`config.mk`:
```
export PLATFORM = ihp-sg13g2
export DESIGN_NAME = alu_issue_stage
export DESIGN_NICKNAME = d
export VERILOG_FILES = /design/src/rtl/alu_issue_stage.sv
export SDC_FILE = /design/constraint.sdc
export NUM_CORES = 1
export LEC_CHECK = 0
export BUFFER_PORTS_ARGS = -buffer_cell sg13g2_buf_1
export CORE_UTILIZATION = 50
export DETAILED_ROUTE_END_ITERATION = 10
export PLACE_DENSITY = 0.82
export SLEW_MARGIN = 20
export SYNTH_ARGS = -nofsm -noshare
export SYNTH_HDL_FRONTEND = slang
export SYNTH_SLANG_ARGS = --single-unit
```
`constraint.sdc`:
```
create_clock -name clk -period 2.5 [get_ports clk]
set_input_delay 0.375 -clock clk [delete_from_list [all_inputs] [get_ports clk]]
set_output_delay 0.375 -clock clk [all_outputs]
set_load 0.02 [all_outputs]
```
`src/rtl/alu_issue_stage.sv`:
```
// Decode/issue pipeline register for RV32I ALU work.
// One-entry skid-free stage: decode combinationally, register on accept.
package ALU_pkg;
  localparam logic [3:0] ALU_ADD  = 4'd0;
  localparam logic [3:0] ALU_SUB  = 4'd1;
  localparam logic [3:0] ALU_AND  = 4'd2;
  localparam logic [3:0] ALU_OR   = 4'd3;
  localparam logic [3:0] ALU_XOR  = 4'd4;
  localparam logic [3:0] ALU_SLL  = 4'd5;
  localparam logic [3:0] ALU_SRL  = 4'd6;
  localparam logic [3:0] ALU_SRA  = 4'd7;
  localparam logic [3:0] ALU_SLT  = 4'd8;
  localparam logic [3:0] ALU_SLTU = 4'd9;
endpackage

module alu_issue_stage (
  input  logic        clk,
  input  logic        rst_n,
  input  logic        IN_VALID,
  output logic        IN_READY,
  input  logic [31:0] INSTR,
  input  logic [31:0] PC,
  input  logic [31:0] RS1_DATA,
  input  logic [31:0] RS2_DATA,
  input  logic        FLUSH,
  output logic        OUT_VALID,
  input  logic        OUT_READY,
  output logic [31:0] OP_A,
  output logic [31:0] OP_B,
  output logic [3:0]  ALUCTRL,
  output logic [4:0]  RD,
  output logic        RD_WE,
  output logic        IS_BRANCH,
  output logic [2:0]  BR_FUNCT3,
  output logic        ILLEGAL
);
  import ALU_pkg::*;

  logic [6:0]  opc, f7;
  logic [2:0]  f3;
  logic [4:0]  rd;
  logic [31:0] imm_i, imm_s, imm_u, shamt;
  logic [31:0] d_a, d_b;
  logic [3:0]  d_op;
  logic        d_we, d_br, d_ill;
  logic        accept;

  assign opc   = INSTR[6:0];
  assign f3    = INSTR[14:12];
  assign f7    = INSTR[31:25];
  assign rd    = INSTR[11:7];
  assign imm_i = {{20{INSTR[31]}}, INSTR[31:20]};
  assign imm_s = {{20{INSTR[31]}}, INSTR[31:25], INSTR[11:7]};
  assign imm_u = {INSTR[31:12], 12'b0};
  assign shamt = {27'b0, INSTR[24:20]};

  assign IN_READY = !OUT_VALID || OUT_READY;
  assign accept   = IN_VALID && IN_READY;

  function automatic logic [3:0] f3_op(input logic [2:0] f);
    case (f)
      3'b000:  f3_op = ALU_ADD;
      3'b001:  f3_op = ALU_SLL;
      3'b010:  f3_op = ALU_SLT;
      3'b011:  f3_op = ALU_SLTU;
      3'b100:  f3_op = ALU_XOR;
      3'b101:  f3_op = ALU_SRL;
      3'b110:  f3_op = ALU_OR;
      default: f3_op = ALU_AND;
    endcase
  endfunction

  always_comb begin
    d_a   = '0;
    d_b   = '0;
    d_op  = ALU_ADD;
    d_we  = 1'b0;
    d_br  = 1'b0;
    d_ill = 1'b0;
    unique case (1'b1)
      opc == 7'b0110011: begin
        d_a  = RS1_DATA;
        d_b  = RS2_DATA;
        d_we = 1'b1;
        if (f7 == 7'b0)
          d_op = f3_op(f3);
        else if (f7 == 7'b0100000 && f3 == 3'b000)
          d_op = ALU_SUB;
        else if (f7 == 7'b0100000 && f3 == 3'b101)
          d_op = ALU_SRA;
        else
          d_ill = 1'b1;
      end
      opc == 7'b0010011: begin
        d_a  = RS1_DATA;
        d_b  = imm_i;
        d_we = 1'b1;
        d_op = f3_op(f3);
        // Shift-immediates reuse imm[11:5] as funct7
        if (f3 == 3'b001) begin
          d_b   = shamt;
          d_ill = (f7 != 7'b0);
        end else if (f3 == 3'b101) begin
          d_b = shamt;
          if (f7 == 7'b0100000)
            d_op = ALU_SRA;
          else if (f7 != 7'b0)
            d_ill = 1'b1;
        end
      end
      opc == 7'b0110111: begin
        d_b  = imm_u;
        d_we = 1'b1;
      end
      opc == 7'b0010111: begin
        d_a  = PC;
        d_b  = imm_u;
        d_we = 1'b1;
      end
      opc == 7'b0000011: begin
        d_a  = RS1_DATA;
        d_b  = imm_i;
        d_we = 1'b1;
      end
      opc == 7'b0100011: begin
        d_a = RS1_DATA;
        d_b = imm_s;
      end
      opc == 7'b1100011: begin
        d_a  = RS1_DATA;
        d_b  = RS2_DATA;
        d_br = 1'b1;
        case (f3[2:1])
          2'b00:   d_op = ALU_SUB;
          2'b10:   d_op = ALU_SLT;
          2'b11:   d_op = ALU_SLTU;
          default: d_ill = 1'b1;
        endcase
      end
      default: d_ill = 1'b1;
    endcase
    if (d_ill) begin
      d_a  = '0;
      d_b  = '0;
      d_op = ALU_ADD;
      d_we = 1'b0;
      d_br = 1'b0;
    end
    if (rd == 5'd0)
      d_we = 1'b0;
  end

  always_ff @(posedge clk or negedge rst_n) begin
    if (!rst_n) begin
      OUT_VALID <= 1'b0;
      OP_A      <= '0;
      OP_B      <= '0;
      ALUCTRL   <= ALU_ADD;
      RD        <= '0;
      RD_WE     <= 1'b0;
      IS_BRANCH <= 1'b0;
      BR_FUNCT3 <= '0;
      ILLEGAL   <= 1'b0;
    end else begin
      // Flush wins over a same-cycle accept
      if (FLUSH)
        OUT_VALID <= 1'b0;
      else if (accept)
        OUT_VALID <= 1'b1;
      else if (OUT_READY)
        OUT_VALID <= 1'b0;
      if (accept && !FLUSH) begin
        OP_A      <= d_a;
        OP_B      <= d_b;
        ALUCTRL   <= d_op;
        RD        <= rd;
        RD_WE     <= d_we;
        IS_BRANCH <= d_br;
        BR_FUNCT3 <= f3;
        ILLEGAL   <= d_ill;
      end
    end
  end
endmodule

```
==> results of run 1 <==
==> metal layers <==
| layer | vias to the layer above | part of all wire [%] | global-route usage (%) |
|---|---|---|---|
| Metal1 | 2123 | - | - |
| Metal2 | 1950 | 47 | 26.4 |
| Metal3 | 179 | 48 | 17.8 |
| Metal4 | 7 | 4.8 | 0.343 |
| Metal5 | - | 0.28 | 0 |
==> synth_stat cells (all sizes together) <==
| master | n | area share [%] |
|---|---|---|
| nand2b | 9 | 1.1 |
| nand3 | 3 | 0.38 |
| mux2 | 7 | 1.8 |
| xnor2 | 1 | 0.20 |
| or3 | 1 | 0.18 |
| and4 | 1 | 0.20 |
| nor4 | 6 | 1.1 |
| nand2 | 75 | 7.6 |
| and3 | 1 | 0.18 |
| or4 | 2 | 0.40 |
| and2 | 3 | 0.38 |
| nor3 | 5 | 0.63 |
| inv | 13 | 0.98 |
| xor2 | 1 | 0.20 |
| nor2 | 4 | 0.40 |
| nor2b | 9 | 1.3 |
| a22oi | 50 | 7.5 |
| dfrbpq | 80 | 54 |
| o21ai | 80 | 10 |
| nand4 | 7 | 1.1 |
| a221oi | 21 | 4.2 |
| buf | 34 | 4.4 |
| a21oi | 5 | 0.71 |
| nand3b | 3 | 0.53 |
==> sequential cells by signal, indices dropped and copies added, names as in the netlist <==
register   cells
ALUCTRL        4
BR_FUNCT3      3
ILLEGAL        1
IS_BRANCH      1
OP_A          32
OP_B          32
OUT_VALID      1
RD             5
RD_WE          1
==> path summary, 6_finish.rpt <==
check,end,from,cells after the start
max,OP_B[2],INSTR[4],9
min in group asynchronous,OP_B[19],rst_n,1
max reg2reg,RD[0],OUT_VALID,8
max in group asynchronous,RD[0],rst_n,4
min,OUT_VALID,FLUSH,2
min reg2reg,IS_BRANCH,IS_BRANCH,2
==> cells by family (layout without fill, tap and decap cells) <==
logic type             after synthesis  after routing  synth area share (%)
AO/OA/AOI/OAI                      156            156                  22.6
AND/OR/NAND/NOR                    129            129                  15.4
flip-flops                          80             80                  54.5
buffers and inverters               47            302                  5.37
multiplexers                         7              7                  1.77
XOR/XNOR                             2              2                 0.404
==> power groups by stage <==
stage	Combinational, mW	Clock [mW]	Sequential (mW)
after CTS	0.191	0.812	1.76
final	0.193	0.800	1.76
after global routing	0.210	0.861	1.77
after global placement	0.185	0	1.78
after floorplan	0.0652	0	1.80
after detailed placement	0.191	0	1.78
==> per-stage QoR <==
step	hold WS, ns	worst slack (ns)	utilization, %
floorplan	0.322	1.11	-
global placement	0.270	0.617	63.2
detailed placement	0.274	0.524	63.2
CTS	0.154	0.882	66.0
global route	0.144	0.754	66.0
finish	0.165	0.828	66.0
==> area by class of cell <==
cell class / instances / area (sq um) / area share (%)
Sequential cell: 80 / 3920 / 42.4
Multi-Input combinational cell: 294 / 2890 / 31.2
Timing Repair Buffer: 272 / 1980 / 21.4
Clock buffer: 17 / 392 / 4.24
Inverter: 13 / 70.8 / 0.765
==> qor.log, run 1 <==
[synthesis] synthesized area 7190 sq um
[route] detailed-route vias per instance 6.30
[worst_setup_path] Cell Chain, Critical Path buf_1, nor2b_2, nand4_1, nand3_1, nand4_1, buf_1, buf_1, buf_1, o21ai_1
[route] detailed-routing iteration count for the pre-antenna-repair pass 4
[run_status] failing checks max-fanout violations
[cells_and_area] final design area excluding fillers 9250 sq um
[cells_and_area] Inserted Diodes 0
[min_path] hold crit path type in2reg
[worst_setup_path] cell family contributing the most delay on the critical path simple AND/OR/NAND/NOR gates
[worst_setup_path] Critical Setup Path Class in2reg
[clock_tree] CTS H-tree lvls 4
[cells_and_area] commonest non-fill, non-tap cell in the layout buf_1
[job] max-cap viol count 0
[timing] setup repair after global routing missed its margin false
[pwr] internal power of the cells 2.31 mW
[timing] relative slew slack 85.6%
[route] initial detailed-routing violation count 248
[synthesis] synthesized instance count 421
[timing] sum of negative setup slack 0 ns
[timing] setup clock skew after layout 0.00359 ns
[cells_and_area] number of nets in the finished design 811
[route] Metal2 WL 9210 um
[synthesis] nets in the synthesized netlist 554
[timing] Slew Limit Fails 0
[pwr] power share of the clock group 29.0%
[synthesis] Warnings, synthesis 1
[worst_setup_path] Buf/Inv on CP 4
[clock_tree] clock root buffer master buf_4
[clock_tree] # hold bufs at CTS 0
[synthesis] mean area per synthesized cell 17.1 sq um
[pwr] Design Power 2.76 mW
[timing] Max Clk Rate 598 MHz
[route] Vias 4259
[worst_setup_path] delay of the slowest cell on the worst path 0.27 ns
[pwr] register share of total power 64.0%
[worst_setup_path] slowest cell on the critical path nand4_1
[clock_tree] maximum count of clock buffers along a single path 2
[cells_and_area] signed area change from the synthesized netlist to the final layout 28.5%
[pwr] maximum vdd drop 0.00368 V
[cells_and_area] number of non-filler instances in the completed layout 676
[global_route] number of antenna violations at the first check in global routing 0
[global_route] total global-route track usage 10.9%
[route] sum of Metal3 wire segment lengths after detailed routing 9380 um
[clock_tree] Clk pin slew, worst setup/hold paths 0.03 ns
[clock_tree] CTS Buf Count 17
[synthesis] Netlist cell types 29
[global_route] overall overflow remaining after global route 0
[clock_tree] setup bufs post-CTS 0
[pwr] share of total power in combinational logic 7.0%
[global_route] wire length of the first global-routing pass 29400 um
[clock_tree] quantity of gates resized following cts 0
[pwr] reported leakage power 342 nW
[cells_and_area] ratio of cells with drive above 1 in the final layout 3.70%
[timing] Least-Margin Pin Slew 0.361 ns
[global_route] number of global-route vias before repair 4259
[clock_tree] worst skew pair latency 0.33 ns
[floorplan] Die Area 24000 sq um
[place] Post-Place Cell Area 8860 sq um
[timing] max-fanout violation count 1
[cells_and_area] top library cells by usage in the layout, fill and taps aside buf_1 (270), dfrbpq_1 (80), o21ai_1 (80)
[floorplan] starting density of the core 51.4%
[synthesis] Synth Register Bits 80
[worst_setup_path] Worst R2R Setup Slack 0.94 ns
[worst_setup_path] Critical Path End Type register
[floorplan] die span in y 155 um
[cells_and_area] Filler Cells Inserted 724
[worst_setup_path] most numerous cell on the critical path buf_1
[route] final wirelength 19600 um
[place] Detail Placement HPWL 16700 um
[worst_setup_path] Data required, critical path 2.70 ns
[place] port bufs 213
[worst_setup_path] startpoint type of the worst setup path primary input
[timing] final critical path time including I/O delays and setup 1.67 ns
[floorplan] width of the die 155 um
[route] DRC errors left 0
[floorplan] well tap count 0
[worst_setup_path] crit path DAT 1.87 ns
[clock_tree] clock sink total 80
[floorplan] total I/O pin count 214
[place] Placer Congestion 0.628
[timing] Hold Violations, Final 0
[synthesis] sequential area share after synthesis 54.5%
[floorplan] number of rows in the core area 31
[clock_tree] clock tree from TritonCTS built
[route] wire length on Metal4 942 um
[place] number of instances in the placed design 659
[route] antenna-violating nets left 0
[global_route] largest net degree at the start of global routing 17
[pwr] fraction of power spent switching nets 16.1%
[pwr] Switch Pwr 443 uW
[worst_setup_path] highest fanout seen on the critical path 8
[route] drt wl/cell 29.0 um
[timing] period utilisation layout 66.9%
[floorplan] Std-Cell Core Area 14000 sq um
[timing] total setup violations reported at the end of the flow 0
[run_status] result of the run finished, violations left
[pwr] power per unit of standard cell area 298 nW/um^2
Power figures use the tool's default switching activity.
==> inputs of run 2 (changes only) <==
- CORE_UTILIZATION: 50 -> 43
- PLACE_DENSITY: 0.82 -> 0.75
- clock period: 2.5 -> 1.5 ns (I/O delays scaled with it)
==> qor.log, run 2 (synthesis results as in run 1) <==
[run_status] result of the run finished, violations left
[run_status] failing checks max-fanout violations
[worst_setup_path] crit path DAT 1.55 ns
[cells_and_area] Filler Cells Inserted 856
[route] Metal2 WL 9550 um
[pwr] maximum vdd drop 0.0170 V
[min_path] Worst Hold End OUT_VALID
[timing] Max Clk Rate 736 MHz
[floorplan] starting density of the core 44.8%
[clock_tree] CTS Buf Count 17
[timing] final critical path time including I/O delays and setup 1.36 ns
[route] final wirelength 20600 um
[timing] relative slew slack 89.3%
[worst_setup_path] worst flop-to-flop path endpoint OP_A[5]
[cells_and_area] commonest non-fill, non-tap cell in the layout buf_1
[clock_tree] maximum count of clock buffers along a single path 2
[pwr] Design Power 4.62 mW
[timing] sum of negative setup slack 0 ns
[worst_setup_path] Data required, critical path 1.69 ns
[timing] max-fanout violation count 1
[cells_and_area] Inserted Diodes 0
[cells_and_area] leading registers by flop count OP_A x32, OP_B x32, RD x5
[cells_and_area] area of the multi-input gates 2890 sq um
[floorplan] total I/O pin count 214
[route] antenna-violating nets left 0
[clock_tree] clock sink total 80
[worst_setup_path] Worst R2R Start OUT_VALID
[floorplan] well tap count 0
[cells_and_area] share of the core filled with cells in the final layout 60.3%
[global_route] total global-route track usage 10.2%
[timing] period utilisation layout 90.6%
[global_route] number of antenna violations at the first check in global routing 0
[worst_setup_path] startpoint type of the worst setup path primary input
[timing] setup repair after global routing missed its margin false
[global_route] wire length of the first global-routing pass 30700 um
[cells_and_area] signed area change from the synthesized netlist to the final layout 34.6%
[worst_setup_path] Worst R2R Setup Slack 0.20 ns
[place] Placer Congestion 0.608
[route] drt wl/cell 29.3 um
[timing] setup clock skew after layout 0.00280 ns
[floorplan] width of the die 164 um
[clock_tree] worst skew pair latency 0.33 ns
[route] uppermost routed layer Metal5
[place] port bufs 213
[clock_tree] clock tree from TritonCTS built
[timing] Slew Limit Fails 0
[job] max-cap viol count 0
[min_path] Worst Min Path Start IN_VALID
[min_path] number of cells on the worst hold path 3
[timing] Least-Margin Pin Slew 0.269 ns
[worst_setup_path] Critical Setup Path Class in2reg
[floorplan] Std-Cell Core Area 16000 sq um
[place] Post-Place Cell Area 9270 sq um
[place] worst slack, placed -0.0135 ns
[cells_and_area] FF+latch area 3920 sq um
[clock_tree] # hold bufs at CTS 0
[clock_tree] clock root buffer master buf_4
[floorplan] Die Area 27000 sq um
[route] Vias 4266
[cells_and_area] number of nets in the finished design 838
[floorplan] die span in y 164 um
[cells_and_area] top library cells by usage in the layout, fill and taps aside buf_1 (271), dfrbpq_1 (80), o21ai_1 (80)
[timing] Hold Violations, Final 0
[worst_setup_path] depth of the most critical reg-to-reg path 8
[cells_and_area] ratio of cells with drive above 1 in the final layout 7.11%
[clock_tree] quantity of gates resized following cts 0
[timing] worst setup slack after layout 0.142 ns
[global_route] largest net degree at the start of global routing 17
[timing] total setup violations reported at the end of the flow 0
[place] Detail Placement HPWL 17500 um
[route] initial detailed-routing violation count 198
[clock_tree] setup bufs post-CTS 0
[clock_tree] Clk pin slew, worst setup/hold paths 0.03 ns
[cells_and_area] final design area excluding fillers 9680 sq um
[worst_setup_path] Critical Path End Type register
[floorplan] number of rows in the core area 33
[route] sum of Metal3 wire segment lengths after detailed routing 10400 um
[clock_tree] CTS H-tree lvls 4
[worst_setup_path] highest fanout seen on the critical path 8
[global_route] number of global-route vias before repair 4446
[global_route] overall overflow remaining after global route 0
[route] detailed-route vias per instance 6.07
[route] detailed-routing iteration count for the pre-antenna-repair pass 4
[route] DRC errors left 0
[route] wire length on Metal4 644 um
[min_path] hold crit path type in2reg
[pwr] power per unit of standard cell area 478 nW/um^2
[pwr] reported leakage power 450 nW
==> run 2: cell types whose count changed in the layout (fill, tap and decap cells not counted) <==
| cell | previous run | this run |
|---|---|---|
| buf_4 | 1 | 8 |
| dlygate4sd3_1 | 0 | 1 |
| buf_8 | 16 | 26 |
| buf_2 | 2 | 10 |
| buf_1 | 270 | 271 |
==> run 2: worst max-delay path: stages <==
cell and delay (ns):
dlygate4sd3_1 0.36, buf_1 0.07, nand2b_1 0.10, nand2b_1 0.16
inv_1 0.06, nand4_1 0.15, buf_4 0.14, buf_8 0.09
buf_8 0.08, o21ai_1 0.11
==> run 2: routing by layer <==
metal | global-route usage (%) | vias up
Metal5 | 0 | -
Metal4 | 0.153 | 2
Metal3 | 17.6 | 110
Metal2 | 23.6 | 1979
Metal1 | - | 2175
==> run 2: area by class of cell <==
type                    instances  area share (%)
clock buffers                  17            4.05
multi-input cells             294            29.8
repair buffers                299            24.9
inverters                      13           0.731
flip-flops and latches         80            40.5
==> run 2: how the worst max path moves through the flow <==
stage / from / depth (start not counted) / end
final: FLUSH / 10 / OP_A[5]
after global routing: FLUSH / 10 / OP_B[31]
after CTS: OUT_VALID / 8 / OP_A[5]
after detailed placement: INSTR[1] / 10 / OP_A[5]
after global placement: INSTR[1] / 10 / OP_A[4]
after floorplan: INSTR[29] / 8 / OP_B[31]
==> run 2: metrics by stage <==
stage / std cells / hold WS [ns]
after floorplan: 421 / 0.278
after global placement: 685 / 0.270
after detailed placement: 685 / 0.274
after CTS: 702 / 0.00486
after global routing: 703 / 0.0580
final: 703 / 0.0688
==> run 2: power breakdown <==
group / switching (mW) / internal (mW)
Clock: 0.539 / 0.803
Sequential: 0.0132 / 2.93
Combinational: 0.200 / 0.142
Total: 0.752 / 3.87
==> inputs of run 3 (changes only) <==
- ABC_AREA: unset -> 1
- CORE_UTILIZATION: 43 -> 45
==> qor.log, run 3 <==
[timing] Hold Violations, Final 0
[timing] final critical path time including I/O delays and setup 1.27 ns
[synthesis] post-synth top area share 46.8%
[floorplan] total I/O pin count 214
[job] max-cap viol count 0
[synthesis] area share of xor/xnor cells in the synthesized design 0%
[global_route] overall overflow remaining after global route 0
[pwr] share of total power in combinational logic 7.9%
[synthesis] Warnings, synthesis 1
[synthesis] most instantiated library cell after synthesis nand2_1
[worst_setup_path] Buf/Inv on CP 3
[cells_and_area] ratio of cells with drive above 1 in the final layout 7.29%
[timing] max-fanout violation count 1
[route] antenna-violating nets left 0
[global_route] total global-route track usage 10.0%
[timing] Slew Limit Fails 0
[route] initial detailed-routing violation count 224
[clock_tree] clock sink total 80
[global_route] number of global-route vias before repair 5086
[timing] setup clock skew after layout 0.00282 ns
[cells_and_area] Inserted Diodes 0
[synthesis] post-synthesis share of cell area spent on and, or, nand and nor gates 33.7%
[route] DRC errors left 0
[route] detailed-route vias per instance 5.46
[worst_setup_path] slowest cell on the critical path buf_1
[pwr] power per unit of standard cell area 436 nW/um^2
[synthesis] Netlist cell types 28
[run_status] failing checks max-fanout violations
[timing] worst setup slack after layout 0.225 ns
[timing] Max Clk Rate 784 MHz
[synthesis] multiplexer share of the synthesized area 0.650%
[floorplan] Die Area 29400 sq um
[pwr] reported leakage power 507 nW
[worst_setup_path] cell family contributing the most delay on the critical path buffers and inverters
[timing] Least-Margin Pin Slew 0.226 ns
[clock_tree] quantity of gates resized following cts 0
[worst_setup_path] most numerous cell on the critical path buf_1
[place] Placer Congestion 0.612
[place] Detail Placement HPWL 18700 um
[pwr] register share of total power 63.3%
[synthesis] main combinational cell family by area after synthesis simple AND/OR/NAND/NOR gates
[timing] period utilisation layout 85.0%
[floorplan] die span in y 171 um
[worst_setup_path] Critical Setup Path Class reg2reg
[place] port bufs 213
[clock_tree] clock root buffer master buf_4
[clock_tree] CTS Buf Count 17
[pwr] internal power of the cells 3.87 mW
[global_route] number of antenna violations at the first check in global routing 0
[synthesis] mean area per synthesized cell 13.5 sq um
[cells_and_area] top library cells by usage in the layout, fill and taps aside buf_1 (270), nand2_1 (234), dfrbpq_1 (80)
[route] drt wl/cell 24.6 um
[pwr] power share of the clock group 28.8%
[timing] sum of negative setup slack 0 ns
[worst_setup_path] highest fanout seen on the critical path 8
[cells_and_area] commonest non-fill, non-tap cell in the layout buf_1
[route] detailed-routing iteration count for the pre-antenna-repair pass 4
[worst_setup_path] startpoint type of the worst setup path register
[floorplan] width of the die 171 um
[cells_and_area] leading registers by flop count OP_A x32, OP_B x32, RD x5
[synthesis] leading register cell type out of synthesis dfrbpq_1
[floorplan] Std-Cell Core Area 18000 sq um
[run_status] result of the run finished, violations left
[synthesis] Synth Register Bits 80
[timing] total setup violations reported at the end of the flow 0
[pwr] maximum vdd drop 0.00791 V
[worst_setup_path] Data required, critical path 1.71 ns
[timing] setup repair after global routing missed its margin false
[floorplan] well tap count 0
[synthesis] main area contributors after synthesis dfrbpq_1 (47%), nand2_1 (20%), nand3_1 (8.2%)
[synthesis] sequential area share after synthesis 46.8%
[global_route] wire length of the first global-routing pass 33300 um
[place] worst slack, placed -0.0496 ns
[min_path] hold crit path type in2reg
[clock_tree] CTS H-tree lvls 4
[synthesis] synthesized instance count 620
[floorplan] starting density of the core 46.6%
[clock_tree] setup bufs post-CTS 0
[route] Vias 4868
[clock_tree] Clk pin slew, worst setup/hold paths 0.03 ns
[worst_setup_path] crit path DAT 1.49 ns
[global_route] largest net degree at the start of global routing 17
[synthesis] ranking of synthesized cells by instance count nand2_1 (234), dfrbpq_1 (80), nand3_1 (76)
[worst_setup_path] Cell Chain, Critical Path nor2b_1, nor3_1, buf_1, buf_1, buf_1, nand3_1, nand2_1
[route] final wirelength 22000 um
[pwr] Switch Pwr 772 uW
[clock_tree] # hold bufs at CTS 0
[clock_tree] worst skew pair latency 0.33 ns
[floorplan] number of rows in the core area 35
[cells_and_area] share of the core filled with cells in the final layout 59.3%
[clock_tree] clock tree from TritonCTS built
[cells_and_area] number of nets in the finished design 1027
[cells_and_area] signed area change from the synthesized netlist to the final layout 27.1%
[synthesis] cell type with the largest total area after synthesis dfrbpq_1
[synthesis] synthesized area 8380 sq um
[worst_setup_path] delay of the slowest cell on the worst path 0.21 ns
[synthesis] nets in the synthesized netlist 753
[timing] relative slew slack 91.0%
[clock_tree] maximum count of clock buffers along a single path 2
[synthesis] Compound-Gate Fraction of Synth Area 9.09%
[pwr] fraction of power spent switching nets 16.6%
[worst_setup_path] Critical Path End Type register
## run 3: changes by cell type after synthesis, sizes merged, moves of 6 or more
cell / previous run / this run
inv: 13 / 59
a221oi: 21 / 0
buf: 34 / 41
nand3: 3 / 76
a22oi: 50 / 7
o21ai: 80 / 41
nor2b: 9 / 3
nand2: 75 / 248
a21oi: 5 / 32
nand4: 7 / 1
nand2b: 9 / 2
nor2: 4 / 17
## run 3: worst paths after layout
kind | startpoint | endpoint | slack, ns | cells after the start
worst max-delay path | OUT_VALID | OP_B[0] | 0.23 | 7
worst max register to register | OUT_VALID | OP_B[0] | 0.23 | 7
worst min-delay path | FLUSH | OUT_VALID | 0.02 | 2
worst min register to register | BR_FUNCT3[2] | BR_FUNCT3[2] | 0.29 | 2
min in group asynchronous | rst_n | OP_B[19] | 0.17 | 2
max in group asynchronous | rst_n | ALUCTRL[1] | 0.94 | 3
## run 3: cell type report
cell class	count	area [sq um]
fillers	1041	7320
flip-flops and latches	80	3920
multi-input cells	440	3640
repair buffers	296	2370
clock buffers	17	392
inverters	59	328
## run 3: metrics by stage
stage	power [mW]	std cells	hold WS (ns)	instance area, sq um
2_1_floorplan	3.13	620	0.278	8380
4_1_cts	4.67	892	0.00924	10700
3_5_place_dp	3.33	875	0.282	10300
6_report	4.64	892	0.0242	10700
3_3_place_gp	3.32	875	0.280	10300
5_1_grt	4.80	892	0.00604	10700
## run 3: cell families (layout without fill, tap and decap cells)
kind of cell	count (synthesis)	count (layout)
and+or+nand+nor	356	356
buffers and inverters	100	372
DFF	80	80
muxes	3	3
AOI/OAI and AO/OA	81	81
## run 3: power groups by stage
stage	clock, mW	sequential [mW]	combinational (mW)
global placement	0	2.96	0.360
global route	1.45	2.94	0.407
finish	1.34	2.94	0.367
floorplan	0	2.99	0.134
CTS	1.37	2.94	0.368
detailed placement	0	2.97	0.366
## run 3: layer usage
| metal | routed length (um) | vias to the layer above | share of wire [%] | GRT usage (%) |
|---|---|---|---|---|
| Metal5 | 3 | - | 0.014 | 0 |
| Metal2 | 10600 | 2162 | 48 | 23.4 |
| Metal3 | 10800 | 123 | 49 | 17.2 |
| Metal4 | 631 | 2 | 2.9 | 0 |
| Metal1 | - | 2581 | - | - |
